## config.mk

```make
export PLATFORM = ihp-sg13g2
export DESIGN_NAME = vga_timing
export DESIGN_NICKNAME = d
export VERILOG_FILES = /design/src/rtl/vga_pkg.sv /design/src/rtl/vga_timing.sv
export SDC_FILE = /design/constraint.sdc
export NUM_CORES = 1
export LEC_CHECK = 0
export BUFFER_PORTS_ARGS = -buffer_cell sg13g2_buf_2
export CORE_ASPECT_RATIO = 1.1
export CORE_MARGIN = 17
export CORE_UTILIZATION = 45
export CTS_CLUSTER_DIAMETER = 40
export DETAILED_ROUTE_END_ITERATION = 16
export PLACE_DENSITY = 0.68
export SYNTH_ARGS = -nofsm -noshare
export SYNTH_HDL_FRONTEND = slang
export SYNTH_SLANG_ARGS = --single-unit
```

## constraint.sdc

```tcl
create_clock -name clk -period 1.52 [get_ports clk]
set_input_delay 0.076 -clock clk [delete_from_list [all_inputs] [get_ports clk]]
set_output_delay 0.076 -clock clk [all_outputs]
set_load 0.05 [all_outputs]
```

## src/rtl/vga_pkg.sv

```systemverilog
// Shared timing constants for the 800x600 @ 60 Hz (40 MHz pixel clock) mode.
// BLANK/SYNC_TIME values are inclusive end offsets from their START value.
package vga_pkg;

  localparam logic [10:0] HOR_TOTAL_TIME  = 11'd1056;
  localparam logic [10:0] HOR_BLANK_START = 11'd800;
  localparam logic [10:0] HOR_BLANK_TIME  = 11'd255;
  localparam logic [10:0] HOR_SYNC_START  = 11'd840;
  localparam logic [10:0] HOR_SYNC_TIME   = 11'd127;

  localparam logic [10:0] VER_TOTAL_TIME  = 11'd628;
  localparam logic [10:0] VER_BLANK_START = 11'd600;
  localparam logic [10:0] VER_BLANK_TIME  = 11'd27;
  localparam logic [10:0] VER_SYNC_START  = 11'd601;
  localparam logic [10:0] VER_SYNC_TIME   = 11'd3;

  // True when value lies in [start, start+len] inclusive.
  function automatic logic in_window(input logic [10:0] value,
                                     input logic [10:0] start,
                                     input logic [10:0] len);
    return (value >= start) && (value <= (start + len));
  endfunction

endpackage

```

## src/rtl/vga_timing.sv

```systemverilog
// VGA raster timing generator: pixel/line counters with sync and blanking
// flags. Flags are derived from the next counter values so that every
// registered output describes the same pixel position.
module vga_timing
  import vga_pkg::*;
(
  input  logic        clk,
  input  logic        rst,
  output logic [10:0] vcount,
  output logic        vsync,
  output logic        vblnk,
  output logic [10:0] hcount,
  output logic        hsync,
  output logic        hblnk
);

  logic [10:0] hcount_nxt;
  logic [10:0] vcount_nxt;
  logic        hsync_nxt;
  logic        hblnk_nxt;
  logic        vsync_nxt;
  logic        vblnk_nxt;

  // Next raster position and the flags belonging to that position.
  always_comb begin
    hcount_nxt = '0;
    vcount_nxt = vcount;
    if (hcount != (HOR_TOTAL_TIME - 11'd1)) begin
      hcount_nxt = hcount + 11'd1;
    end else begin
      if (vcount != (VER_TOTAL_TIME - 11'd1)) begin
        vcount_nxt = vcount + 11'd1;
      end else begin
        vcount_nxt = '0;
      end
    end
    hblnk_nxt = in_window(hcount_nxt, HOR_BLANK_START, HOR_BLANK_TIME);
    hsync_nxt = in_window(hcount_nxt, HOR_SYNC_START,  HOR_SYNC_TIME);
    vblnk_nxt = in_window(vcount_nxt, VER_BLANK_START, VER_BLANK_TIME);
    vsync_nxt = in_window(vcount_nxt, VER_SYNC_START,  VER_SYNC_TIME);
  end

  // Output registers; reset wins over counting.
  always_ff @(posedge clk) begin
    if (rst) begin
      hcount <= '0;
      vcount <= '0;
      hsync  <= 1'b0;
      hblnk  <= 1'b0;
      vsync  <= 1'b0;
      vblnk  <= 1'b0;
    end else begin
      hcount <= hcount_nxt;
      vcount <= vcount_nxt;
      hsync  <= hsync_nxt;
      hblnk  <= hblnk_nxt;
      vsync  <= vsync_nxt;
      vblnk  <= vblnk_nxt;
    end
  end

endmodule

```

## ihp-sg13g2_excerpts/config.mk

```make
# From ihp-sg13g2/config.mk (excerpt)
# A value set with ?= is a default, which the design's own settings replace.
export DONT_USE_CELLS += \
sg13g2_lgcp_1 \
sg13g2_sighold \
sg13g2_slgcp_1 \
sg13g2_dfrbp_2
export IO_PLACER_V ?= Metal2
export IO_PLACER_H ?= Metal3
export MIN_ROUTING_LAYER    ?= Metal2
export MAX_ROUTING_LAYER    ?= Metal5
```

## ihp-sg13g2_excerpts/tech.lef

```lef
# From ihp-sg13g2/lef/sg13g2_tech.lef (excerpt)
LAYER Metal2
  TYPE ROUTING ;
  DIRECTION VERTICAL ;
  PITCH 0.48 ;
  WIDTH 0.20 ;
END Metal2
LAYER Metal3
  TYPE ROUTING ;
  DIRECTION HORIZONTAL ;
  PITCH 0.42 ;
  WIDTH 0.20 ;
END Metal3
LAYER Metal4
  TYPE ROUTING ;
  DIRECTION VERTICAL ;
  PITCH 0.48 ;
  WIDTH 0.20 ;
END Metal4
LAYER Metal5
  TYPE ROUTING ;
  DIRECTION HORIZONTAL ;
  PITCH 0.42 ;
  WIDTH 0.20 ;
END Metal5
# From ihp-sg13g2/lef/sg13g2_stdcell.lef (excerpt)
SITE CoreSite
  CLASS CORE ;
  SIZE 0.48 BY 3.78 ;
END CoreSite
```

## ihp-sg13g2_excerpts/setRC.tcl

```tcl
# From ihp-sg13g2/setRC.tcl (excerpt)
# kohm/um and pF/um, for estimates until the routed wires are extracted.
set_layer_rc -layer Metal2 -resistance 2.53519E-03 -capacitance 1.69121E-04
set_layer_rc -layer Metal3 -resistance 1.54329E-03 -capacitance 1.82832E-04
set_layer_rc -layer Metal4 -resistance 6.31424E-04 -capacitance 1.66454E-04
set_layer_rc -layer Metal5 -resistance 6.84051E-04 -capacitance 8.57431E-05
set_wire_rc -signal -resistance 2.07259E-03 -capacitance 1.73072E-04
set_wire_rc -clock -resistance 2.48603E-03 -capacitance 1.44812E-04
```

## ihp-sg13g2_excerpts/cells.lib

```liberty
/* Excerpt of the cell library that the flow read, with its values unchanged. Cells: for some kinds
   of gate, the type with the most total area after synthesis (run 1). Some cells of the worst setup
   path after synthesis (run 1) are included. Some of that path's arcs have their delay table, in
   full. The other tables are samples, cut to their first index points. Everything else is left out.
   */
/* ihp-sg13g2/lib/sg13g2_stdcell_typ_1p20V_25C.lib */
library (sg13g2_stdcell_typ_1p20V_25C) {
  delay_model : table_lookup;
  capacitive_load_unit (1,pf);
  leakage_power_unit : "1pW";
  time_unit : "1ns";
  voltage_unit : "1V";
  input_threshold_pct_fall : 50;
  input_threshold_pct_rise : 50;
  nom_temperature : 25;
  nom_voltage : 1.2;
  output_threshold_pct_fall : 50;
  output_threshold_pct_rise : 50;
  slew_lower_threshold_pct_fall : 20;
  slew_lower_threshold_pct_rise : 20;
  slew_upper_threshold_pct_fall : 80;
  slew_upper_threshold_pct_rise : 80;
  operating_conditions (sg13g2_stdcell_typ_1p20V_25C) {
    process : 1;
    temperature : 25;
    voltage : 1.2;
  }
  lu_table_template (TIMING_DELAY_7x7ds1) {
    variable_1 : input_net_transition;
    variable_2 : total_output_net_capacitance;
  }
  power_lut_template (passive_POWER_7x1ds1) {
    variable_1 : input_transition_time;
  }
  cell (sg13g2_and3_1) {
    area : 12.7008;
    pin (X) {
      direction : "output";
      function : "(A*B*C)";
      timing () {
        related_pin : "A";
        timing_sense : positive_unate;
        timing_type : combinational;
        cell_rise (TIMING_DELAY_7x7ds1) {
          index_1 ("0.0186, 0.0966, 0.174, 0.3294, 0.6408, 1.263, 2.5074");
          index_2 ("0.001, 0.0234, 0.039, 0.0648, 0.108, 0.18, 0.3");
          values ( \
            "0.0899004, 0.165508, 0.209471, 0.281288, 0.400776, 0.599982, 0.93139", \
            "0.1217, 0.197818, 0.242069, 0.313883, 0.43344, 0.632438, 0.963896", \
            "0.144849, 0.222502, 0.266775, 0.338806, 0.458543, 0.657591, 0.989024", \
            "0.178454, 0.258423, 0.302779, 0.374426, 0.494357, 0.693771, 1.02473", \
            "0.226037, 0.313478, 0.357944, 0.429448, 0.548757, 0.747438, 1.07902", \
            "0.290366, 0.391842, 0.437284, 0.509197, 0.628273, 0.826591, 1.15729", \
            "0.379862, 0.503933, 0.553789, 0.627627, 0.746553, 0.945485, 1.27672" \
          );
        }
      }
    }
    pin (A) {
      direction : "input";
      capacitance : 0.00253572;
      rise_capacitance : 0.0025286;
      fall_capacitance : 0.00254283;
    }
    pin (B) {
      direction : "input";
      capacitance : 0.00251441;
      rise_capacitance : 0.00255653;
      fall_capacitance : 0.00247229;
    }
    pin (C) {
      direction : "input";
      capacitance : 0.00252248;
      rise_capacitance : 0.00257661;
      fall_capacitance : 0.00246835;
    }
  }
  cell (sg13g2_buf_8) {
    area : 23.5872;
    pin (X) {
      direction : "output";
      function : "A";
      timing () {
        related_pin : "A";
        timing_sense : positive_unate;
        timing_type : combinational;
        cell_rise (TIMING_DELAY_7x7ds1) {
          index_1 ("0.0186, 0.0966, 0.174, 0.3294, 0.6408, 1.263, 2.5074");
          index_2 ("0.001, 0.1872, 0.312, 0.5184, 0.864, 1.44, 2.4");
          values ( \
            "0.0558704, 0.128711, 0.172578, 0.244419, 0.365035, 0.565099, 0.898737", \
            "0.0936785, 0.167695, 0.211413, 0.283443, 0.403843, 0.604508, 0.938082", \
            "0.118276, 0.194256, 0.23788, 0.309986, 0.430223, 0.630608, 0.964049", \
            "0.153844, 0.234287, 0.277558, 0.348997, 0.468887, 0.668695, 1.00243", \
            "0.202884, 0.292883, 0.335451, 0.406911, 0.526009, 0.725633, 1.05896", \
            "0.269509, 0.377137, 0.419155, 0.489546, 0.608051, 0.806617, 1.13888", \
            "0.359444, 0.487487, 0.536873, 0.606497, 0.725066, 0.923544, 1.25452" \
          );
        }
      }
    }
    pin (A) {
      direction : "input";
      capacitance : 0.00856578;
      rise_capacitance : 0.00870885;
      fall_capacitance : 0.00842272;
    }
  }
  cell (sg13g2_dfrbpq_1) {
    area : 48.9888;
    cell_leakage_power : 510.516;
    pin (Q) {
      direction : "output";
      function : "IQ";
      timing () {
        related_pin : "CLK";
        timing_sense : non_unate;
        timing_type : rising_edge;
        cell_rise (TIMING_DELAY_7x7ds1) {
          index_1 ("0.0186, 0.0966, 0.174, 0.3294, 0.6408, 1.263, 2.5074");
          index_2 ("0.001, 0.0234, 0.039, 0.0648, 0.108, 0.18, 0.3");
          values ( \
            "0.156312, 0.221556, 0.264872, 0.336742, 0.456284, 0.655461, 0.98727", \
            "0.193883, 0.259702, 0.303134, 0.374646, 0.494267, 0.693571, 1.02603", \
            "0.219552, 0.28525, 0.328671, 0.400172, 0.519756, 0.718981, 1.05283", \
            "0.258003, 0.323679, 0.367198, 0.438686, 0.558207, 0.75734, 1.0894", \
            "0.313349, 0.378983, 0.422406, 0.494019, 0.613563, 0.812697, 1.14462", \
            "0.389671, 0.455303, 0.498808, 0.570266, 0.689911, 0.889149, 1.22102", \
            "0.492522, 0.55849, 0.601935, 0.673454, 0.793027, 0.992345, 1.32417" \
          );
        }
      }
    }
    pin (CLK) {
      direction : "input";
      capacitance : 0.00276968;
      rise_capacitance : 0.00296935;
      fall_capacitance : 0.00253673;
      internal_power () {
        rise_power (passive_POWER_7x1ds1) {
          index_1 ("0.0186, 0.0966");
          values ( \
            "0.0110468, 0.0106605" \
          );
        }
      }
    }
    pin (D) {
      direction : "input";
      capacitance : 0.00141962;
      rise_capacitance : 0.00140953;
      fall_capacitance : 0.00142972;
    }
    pin (RESET_B) {
      direction : "input";
      capacitance : 0.00508666;
      rise_capacitance : 0.00509659;
      fall_capacitance : 0.00507838;
    }
    ff (IQ,IQN) {
      clear : "RESET_B'";
      clocked_on : "CLK";
      next_state : "D";
    }
  }
  cell (sg13g2_nand2_1) {
    area : 7.2576;
    cell_leakage_power : 81.2456;
    pin (Y) {
      direction : "output";
      function : "!(A*B)";
    }
    pin (A) {
      direction : "input";
      capacitance : 0.00288593;
      rise_capacitance : 0.00292764;
      fall_capacitance : 0.00284422;
    }
    pin (B) {
      direction : "input";
      capacitance : 0.00297812;
      rise_capacitance : 0.00309603;
      fall_capacitance : 0.0028602;
    }
  }
  cell (sg13g2_nor2_1) {
    area : 7.2576;
    cell_leakage_power : 82.9235;
    pin (Y) {
      direction : "output";
      function : "!(A+B)";
    }
    pin (A) {
      direction : "input";
      capacitance : 0.00304068;
      rise_capacitance : 0.00301218;
      fall_capacitance : 0.00306918;
    }
    pin (B) {
      direction : "input";
      capacitance : 0.00291906;
      rise_capacitance : 0.00299277;
      fall_capacitance : 0.00284534;
    }
  }
  cell (sg13g2_xnor2_1) {
    area : 14.5152;
    cell_leakage_power : 194.767;
    pin (Y) {
      direction : "output";
      function : "!(A^B)";
    }
    pin (A) {
      direction : "input";
      capacitance : 0.00562179;
      rise_capacitance : 0.00565498;
      fall_capacitance : 0.0055886;
    }
    pin (B) {
      direction : "input";
      capacitance : 0.00508831;
      rise_capacitance : 0.00510961;
      fall_capacitance : 0.00506701;
    }
  }
}
```

Use of the excerpt's cells after synthesis (run 1)
Cells by type
  dfrbpq_1: number 26, area of all instances 1273.7 um^2
  nor2_1: number 34, area of all instances 246.8 um^2
  xnor2_1: number 13, area of all instances 188.7 um^2
  nand2_1: number 12, area of all instances 87.1 um^2
  and3_1: number 5, area of all instances 63.5 um^2
  buf_8: number 1, area of all instances 23.6 um^2
  types not in the excerpt (24): number 67, area of all instances 725.8 um^2
  all cells: number 158, area of all instances 2609.1 um^2

Slew, load and delay along the worst setup path after synthesis (run 1)
Ideal clock, no wire load.
Start of the path
  path type: reg-to-reg
  clock arrival at the launching flip-flop: 0.0000 ns
Arcs
  dfrbpq_1: pins CLK -> Q, transitions rise -> rise, slew at the input 0.0000 ns, load capacitance 0.0670 pF, arc delay 0.3339 ns, output arrival 0.3339 ns
  and3_1: pins A -> X, transitions rise -> rise, slew at the input 0.2780 ns, load capacitance 0.0087 pF, arc delay 0.1946 ns, output arrival 0.5285 ns
  buf_8: pins A -> X, transitions rise -> rise, slew at the input 0.0604 ns, load capacitance 0.0262 pF, arc delay 0.0860 ns, output arrival 0.6145 ns
  and3_1: pins B -> X, transitions rise -> rise, slew at the input 0.0284 ns, load capacitance 0.0027 pF, arc delay 0.1086 ns, output arrival 0.7231 ns
  buf_2: pins A -> X, transitions rise -> rise, slew at the input 0.0392 ns, load capacitance 0.0185 pF, arc delay 0.0928 ns, output arrival 0.8159 ns
  nand4_1: pins D -> Y, transitions rise -> fall, slew at the input 0.0496 ns, load capacitance 0.0079 pF, arc delay 0.1486 ns, output arrival 0.9646 ns
  xnor2_1: pins B -> Y, transitions fall -> fall, slew at the input 0.1617 ns, load capacitance 0.0087 pF, arc delay 0.1539 ns, output arrival 1.1184 ns
  nor4_2: pins A -> Y, transitions fall -> rise, slew at the input 0.0759 ns, load capacitance 0.0014 pF, arc delay 0.1324 ns, output arrival 1.2508 ns
At the end point
  arrival time: 1.2508 ns
  required time: 1.3848 ns
  setup slack: 0.1340 ns

==> flow_metrics.tcl, run 1 <==
set metrics [dict create \
    yosysTopAreaCell "dfrbpq_1" \
    hold_class "in2reg" \
    drtIter0Drc 31 \
    drive_above_1_share 0.1682 \
    power.density_mw_per_mm2 397.0 \
    worst_pin_slew_ps 284.3 \
    yosys_register_bits 26 \
    path_cells "and3_1 > and3_1 > nand4_1 > xnor2_1 > nor4_2" \
    synth.area.top_cells "dfrbpq_1 (49%), nor2_1 (9.5%), xnor2_1 (7.2%), xor2_1 (3.9%), nand2_1 (3.3%)" \
    final_common_cell "nor2_1" \
    relSlewSlack 0.8866 \
    ys_seq_area_frac 0.4882 \
    slowest_delay_ps 250 \
    core_area_mm2 0.005443 \
    status "finished, final reports clean" \
    start_util 0.4793 \
    grt_pass1_vias 1196 \
    wl_mm 4.373 \
    clock.fmax_mhz 712.5 \
    cts_max_level 2 \
    crit_top_cell "and3_1" \
    critical_path_class "reg2reg" \
    hold_violations 0 \
    cts_sinks 26 \
    vias 1152 \
    wl_per_cell_um 19.88 \
    synth_warnings 1 \
    final_core_utilization 0.5737 \
    fin_skew_ps 2.876 \
    ioPinCount 28 \
    firstDrtPassIters 4 \
    die_y_um 113.9 \
    num_antenna_cells 0 \
    clk_pin_slew_worst_paths_ps 50 \
    final_cell_mix "nor2_1 (34), buf_2 (27), dfrbpq_1 (26), tiehi (26), xnor2_1 (13)" \
    drc 0 \
    netlist_area_mm2 0.002609 \
    dpl_worst_slack_ps 152.5 \
    cts_tree "done" \
    final_nets 222 \
    fin_tns_setup_ps 0 \
    cap_violations 0 \
    crit_slowest_cell "and3_1" \
    clk_latency_ps 190 \
    areaGrowthSynthToFinish_pct 19.68 \
    nFillCells 311 \
    dieArea_mm2 0.01214 \
    fin_ws_ps 116.5 \
    grt_usage 0.05420 \
    cts_buffer_depth 2 \
    grt.overflow.total 0 \
    worst_setup_path_end_kind "flop" \
    synthDistinctLibCells 30 \
    port_buffers 27 \
    root_buffer "buf_4" \
    postCtsHoldBufs 0 \
    rsz0062_at_grt "no" \
    nWellTaps 0 \
    postCtsSetupBuffers 0 \
    cts_inserted_buffers 5 \
    peakVddDrop_v 0.002518 \
    synth_top_area_share 0.4882 \
    cp_max_fo 8 \
    ant_nets 0 \
    cts_resized 0 \
    placementRows 20 \
    dpl.hpwl_mm 3.432 \
    final-max-slew-violation-count 0 \
    period_minus_slack_ps 1403 \
    p_leak_uw 0.1546 \
    vias_per_cell 5.236 \
    grt_pass1_wl_mm 7.120 \
    antenna_found_initial 0 \
    period_share 0.9234 \
    grt_max_degree 9 \
    cp_data_required_time_ps 1580 \
    routabilityCongestion 0.4798 \
    postSynthCellCount 158 \
    final-setup-viol-count 0 \
    arrival_ps 1470 \
    fp.dieW_um 106.6 \
    drv_fanout 0 \
    syn_area_per_cell_um2 16.51 \
    critPathLaunchType "flop" \
]
-- synthesized netlist by cell type --
| library cell | number |
|---|---|
| inv_1 | 6 |
| or2_2 | 1 |
| nor2b_1 | 1 |
| and4_1 | 1 |
| tiehi | 1 |
| nand4_1 | 6 |
| nand2_1 | 12 |
| a221oi_1 | 1 |
| nor2_1 | 34 |
| xor2_1 | 7 |
| a21oi_1 | 6 |
| nor3_1 | 4 |
| or3_1 | 2 |
| nor4_1 | 3 |
| or4_1 | 1 |
| dfrbpq_1 | 26 |
| and3_1 | 5 |
| mux2_1 | 2 |
| a21o_1 | 2 |
| nand2b_1 | 3 |
| buf_8 | 1 |
| buf_1 | 2 |
| o21ai_1 | 3 |
| xnor2_1 | 13 |
| or2_1 | 1 |
| and2_1 | 4 |
| buf_2 | 1 |
| nor3_2 | 2 |
| nand3_1 | 5 |
| nor4_2 | 2 |
-- area by class of cell --
cell class | instances | area, um^2 | area share
clock buffer | 5 | 72.58 | 0.02324
clock inverter | 2 | 10.89 | 0.003486
inverter | 6 | 32.66 | 0.01046
multi-input combinational | 121 | 1248 | 0.3998
sequential | 26 | 1274 | 0.4079
tie | 26 | 188.7 | 0.06043
timing repair buffer | 34 | 295.7 | 0.09471
-- per-stage QoR --
step           std cells  area (um^2)  total power [uW]  hold WS, ps
2_1_floorplan        183         2791             974.4        227.5
3_3_place_gp         213         3039             984.6        322.0
3_5_place_dp         213         3039             985.2        333.3
4_1_cts              220         3123              1250        182.3
5_1_grt              220         3123              1281        196.2
6_report             220         3123              1240        190.0
-- state kept, by name, indices dropped and copies added, names as in the netlist --
| signal | cells |
|---|---|
| hblnk | 1 |
| vsync | 1 |
| hcount | 11 |
| vblnk | 1 |
| vcount | 11 |
| hsync | 1 |
-- path summary, 6_finish.rpt --
kind                             start                    to  slack (ps)  cells past startpoint
setup / recovery  hcount[0]$_SDFF_PP0_      vsync$_SDFF_PP0_         120                      5
hold / removal                     rst  vcount[3]$_SDFF_PP0_         190                      3
setup reg to reg  hcount[0]$_SDFF_PP0_      vsync$_SDFF_PP0_         120                      5
hold reg to reg   hcount[0]$_SDFF_PP0_  hcount[0]$_SDFF_PP0_         340                      1
-- routing by layer --
layer	track usage	wire length, um	share of wire
Metal2	0.1465	2443	0.56
Metal4	0	87	0.020
Metal5	0	0	0
Metal3	0.07853	1842	0.42
-- worst max-delay path, delay by kind of cell (launching register included) --
family,cells,cell delay (ps)
simple gates,4,840
xor+xnor,1,180
flops,1,240
-- power breakdown --
part           switching, uW  internal (uW)
Clock                    141            125
Sequential              5.23            929
Combinational           28.6           9.61
Total                    175           1060
-- kinds of logic after synthesis --
logic type,count (synthesis),synth area share
DFF,26,0.4882
AOI/OAI and AO/OA,12,0.04659
buffers and inverters,10,0.03060
and+or+nand+nor,87,0.3067
xor gates and xnor gates,20,0.1113
muxes,2,0.01391
other,1,0.002782
Power figures use the tool's default switching activity.
==> run 2, diff against run 1 <==
--- a/config.mk
+++ b/config.mk
@@ -5,13 +5,14 @@
 export SDC_FILE = /design/constraint.sdc
 export NUM_CORES = 1
 export LEC_CHECK = 0
+export ABC_AREA = 1
 export BUFFER_PORTS_ARGS = -buffer_cell sg13g2_buf_2
 export CORE_ASPECT_RATIO = 1.1
 export CORE_MARGIN = 17
 export CORE_UTILIZATION = 45
 export CTS_CLUSTER_DIAMETER = 40
 export DETAILED_ROUTE_END_ITERATION = 16
-export PLACE_DENSITY = 0.68
+export PLACE_DENSITY = 0.69
 export SYNTH_ARGS = -nofsm -noshare
 export SYNTH_HDL_FRONTEND = slang
 export SYNTH_SLANG_ARGS = --single-unit
==> run 2 against run 1 <==
  * Fmax shrank 3.2%
  * Area after synthesis decreased by 6.3%
  * Via count grew 2.7%
  * First-iteration DRC count increased to 3.9 times the previous value
  * Critical path depth grew 5
  * Power increased by 0.71%
  * Sequential share of layout area fell by 0.31 points
  * Worst setup slack worse by 46 ps
==> flow_metrics.tcl, run 2 <==
set metrics [dict create \
    status "finished, final reports clean" \
    yosysTopAreaCell "dfrbpq_1" \
    postSynthCellCount 163 \
    dpl.hpwl_mm 3.259 \
    worst_pin_slew_ps 205.7 \
    postCtsHoldBufs 0 \
    top_regs "hcount (11), vcount (11)" \
    root_buffer "buf_4" \
    p_leak_uw 0.1279 \
    grt.overflow.total 0 \
    num_antenna_cells 0 \
    placedCellCount 221 \
    fin_skew_ps 3.985 \
    synthDistinctLibCells 22 \
    wl_per_cell_um 17.58 \
    synth_common_cells "nand2_1 (27), dfrbpq_1 (26), nor2_1 (25)" \
    synth.area.top_cells "dfrbpq_1 (52%), nand2_1 (8.0%), nor2_1 (7.4%), xnor2_1 (4.8%), inv_1 (3.8%)" \
    grt_pass1_wl_mm 6.739 \
    drive_above_1_share 0.2521 \
    drv_fanout 0 \
    cp_max_fo 5 \
    final_core_utilization 0.6348 \
    relSlewSlack 0.9179 \
    nWellTaps 0 \
    cts_tree "done" \
    peakVddDrop_v 0.004549 \
    worst_setup_path_end_kind "flop" \
    metal2_length_mm 2.533 \
    wl_metal3_mm 1.667 \
    routabilityCongestion 0.4717 \
    netlist_area_mm2 0.002444 \
    rsz0062_at_grt "yes" \
    hold_class "in2reg" \
    swShare 0.1414 \
    vias_per_cell 4.888 \
    critPathLaunchType "flop" \
    synth_warnings 1 \
    p_seq_frac 0.747 \
    grt_max_degree 9 \
    cts_max_level 2 \
    drtIter0Drc 122 \
    cp_data_required_time_ps 1590 \
    period_share 0.9538 \
    syn_area_per_cell_um2 14.99 \
    die_y_um 111.3 \
    start_util 0.4889 \
    final-setup-viol-count 0 \
    final_cell_mix "buf_2 (30), tiehi (26), nand2_1 (25)" \
    clk_pin_slew_worst_paths_ps 50 \
    core_area_mm2 0.004999 \
    port_buffers 27 \
    power_frac_comb 0.030 \
    fp.dieW_um 104.3 \
    power.density_mw_per_mm2 393.4 \
    final_common_cell "buf_2" \
    drc 0 \
    wl_mm 4.254 \
    final_nets 243 \
    ioPinCount 28 \
    nFillCells 269 \
    p_sw_uw 176.5 \
    power_frac_clock 0.224 \
    dieArea_mm2 0.01160 \
    hold_violations 0 \
    fin_cells 242 \
    finish.instance_area_mm2 0.003173 \
    yosysMostFrequentCell "nand2_1" \
    metal4WireLength_um 54 \
    antenna_found_initial 0 \
    synth_top_area_share 0.5212 \
    areaGrowthSynthToFinish_pct 29.84 \
    cts_sinks 26 \
    grt_usage 0.05274 \
    vias 1183 \
    clk_latency_ps 200 \
    cts_inserted_buffers 5 \
    firstDrtPassIters 4 \
    yosys_register_bits 26 \
    arrival_ps 1520 \
    ys.flop_type "dfrbpq_1" \
    ys_seq_area_frac 0.5212 \
    critical_path_class "reg2reg" \
    period_minus_slack_ps 1450 \
    p_int_uw 1072 \
    cts_buffer_depth 2 \
    place_area_mm2 0.002919 \
    final-max-slew-violation-count 0 \
    cap_violations 0 \
    clock.fmax_mhz 689.8 \
    grt_pass1_vias 1174 \
    ant_nets 0 \
    fin_tns_setup_ps 0 \
    placementRows 19 \
]
==> run 2: cell count changes after synthesis, moves of 5 or more <==
cell      previous run  this run
nor2b_1              1         8
and3_1               5         0
nand2_1             12        27
xnor2_1             13         8
xor2_1               7         1
nand2b_1             3         8
nor2_1              34        25
inv_1                6        17
==> run 2: what timing repair did <==
item	CTS	global route
cloned	0	0
pin swaps	2	8
setup endpoints to repair	1	6
setup buffers	1	12
gates resized for setup	2	16
==> run 2: metrics by stage <==
step	hold slack [ps]	worst slack, ps	power, uW
after floorplan	134.5	-87.87	968.4
after global placement	265.2	55.00	978.4
after detailed placement	271.4	12.22	979.0
after CTS	104.0	39.48	1257
after global routing	109.1	-89.89	1291
final	112.3	70.28	1248
==> run 2: power groups by stage <==
stage | Clock, uW | Combinational (uW) | Sequential (uW)
5_1_grt | 318 | 42.2 | 930
6_report | 279 | 37.3 | 932
2_1_floorplan | 0 | 14.4 | 954
4_1_cts | 292 | 33.4 | 932
3_5_place_dp | 0 | 33.4 | 946
3_3_place_gp | 0 | 33.2 | 945
==> run 2: final timing paths <==
path                    startpoint               endpoint  slack, ps  depth (start not counted)
max           hcount[2]$_SDFF_PP0_       hblnk$_SDFF_PP0_         70                         10
min                            rst   vcount[5]$_SDFF_PP0_        110                          3
max reg2reg   hcount[2]$_SDFF_PP0_       hblnk$_SDFF_PP0_         70                         10
min reg2reg  vcount[10]$_SDFF_PP0_  vcount[10]$_SDFF_PP0_        350                          2
==> run 2: cells by family after synthesis <==
family / count (synthesis) / share of synthesized area
DFF: 26 / 0.5212
buffers and inverters: 18 / 0.04083
and+or+nand+nor: 102 / 0.3534
xor gates and xnor gates: 9 / 0.05345
other: 1 / 0.002970
AOI/OAI and AO/OA: 7 / 0.02821
==> run 2: worst max-delay path, cell delays in order, from the launching register on <==
cell and delay (ps):
dfrbpq_2 200, nand3_1 120, nor3_2 140, buf_2 130, nand4_1 120, buf_2 130
xnor2_1 190, nand3_1 110, nand2_1 50, nor2_1 40, nor3_1 90
==> run 2: final cells by class <==
| class | count | area [um^2] | share of cell area |
|---|---|---|---|
| clock buffer | 6 | 79.83 | 0.02516 |
| tie | 26 | 188.7 | 0.05946 |
| multi-input combinational | 118 | 1119 | 0.3528 |
| clock inverter | 2 | 10.89 | 0.003431 |
| sequential | 26 | 1285 | 0.4048 |
| inverter | 17 | 94.35 | 0.02973 |
| timing repair buffer | 47 | 395.5 | 0.1246 |
==> run 2: layer usage <==
layer / GRT usage / part of all wire / vias to the layer above
Metal1: - / - / 666
Metal2: 0.1371 / 0.60 / 505
Metal3: 0.08066 / 0.39 / 12
Metal4: 0 / 0.013 / 0
Metal5: 0 / 0 / -
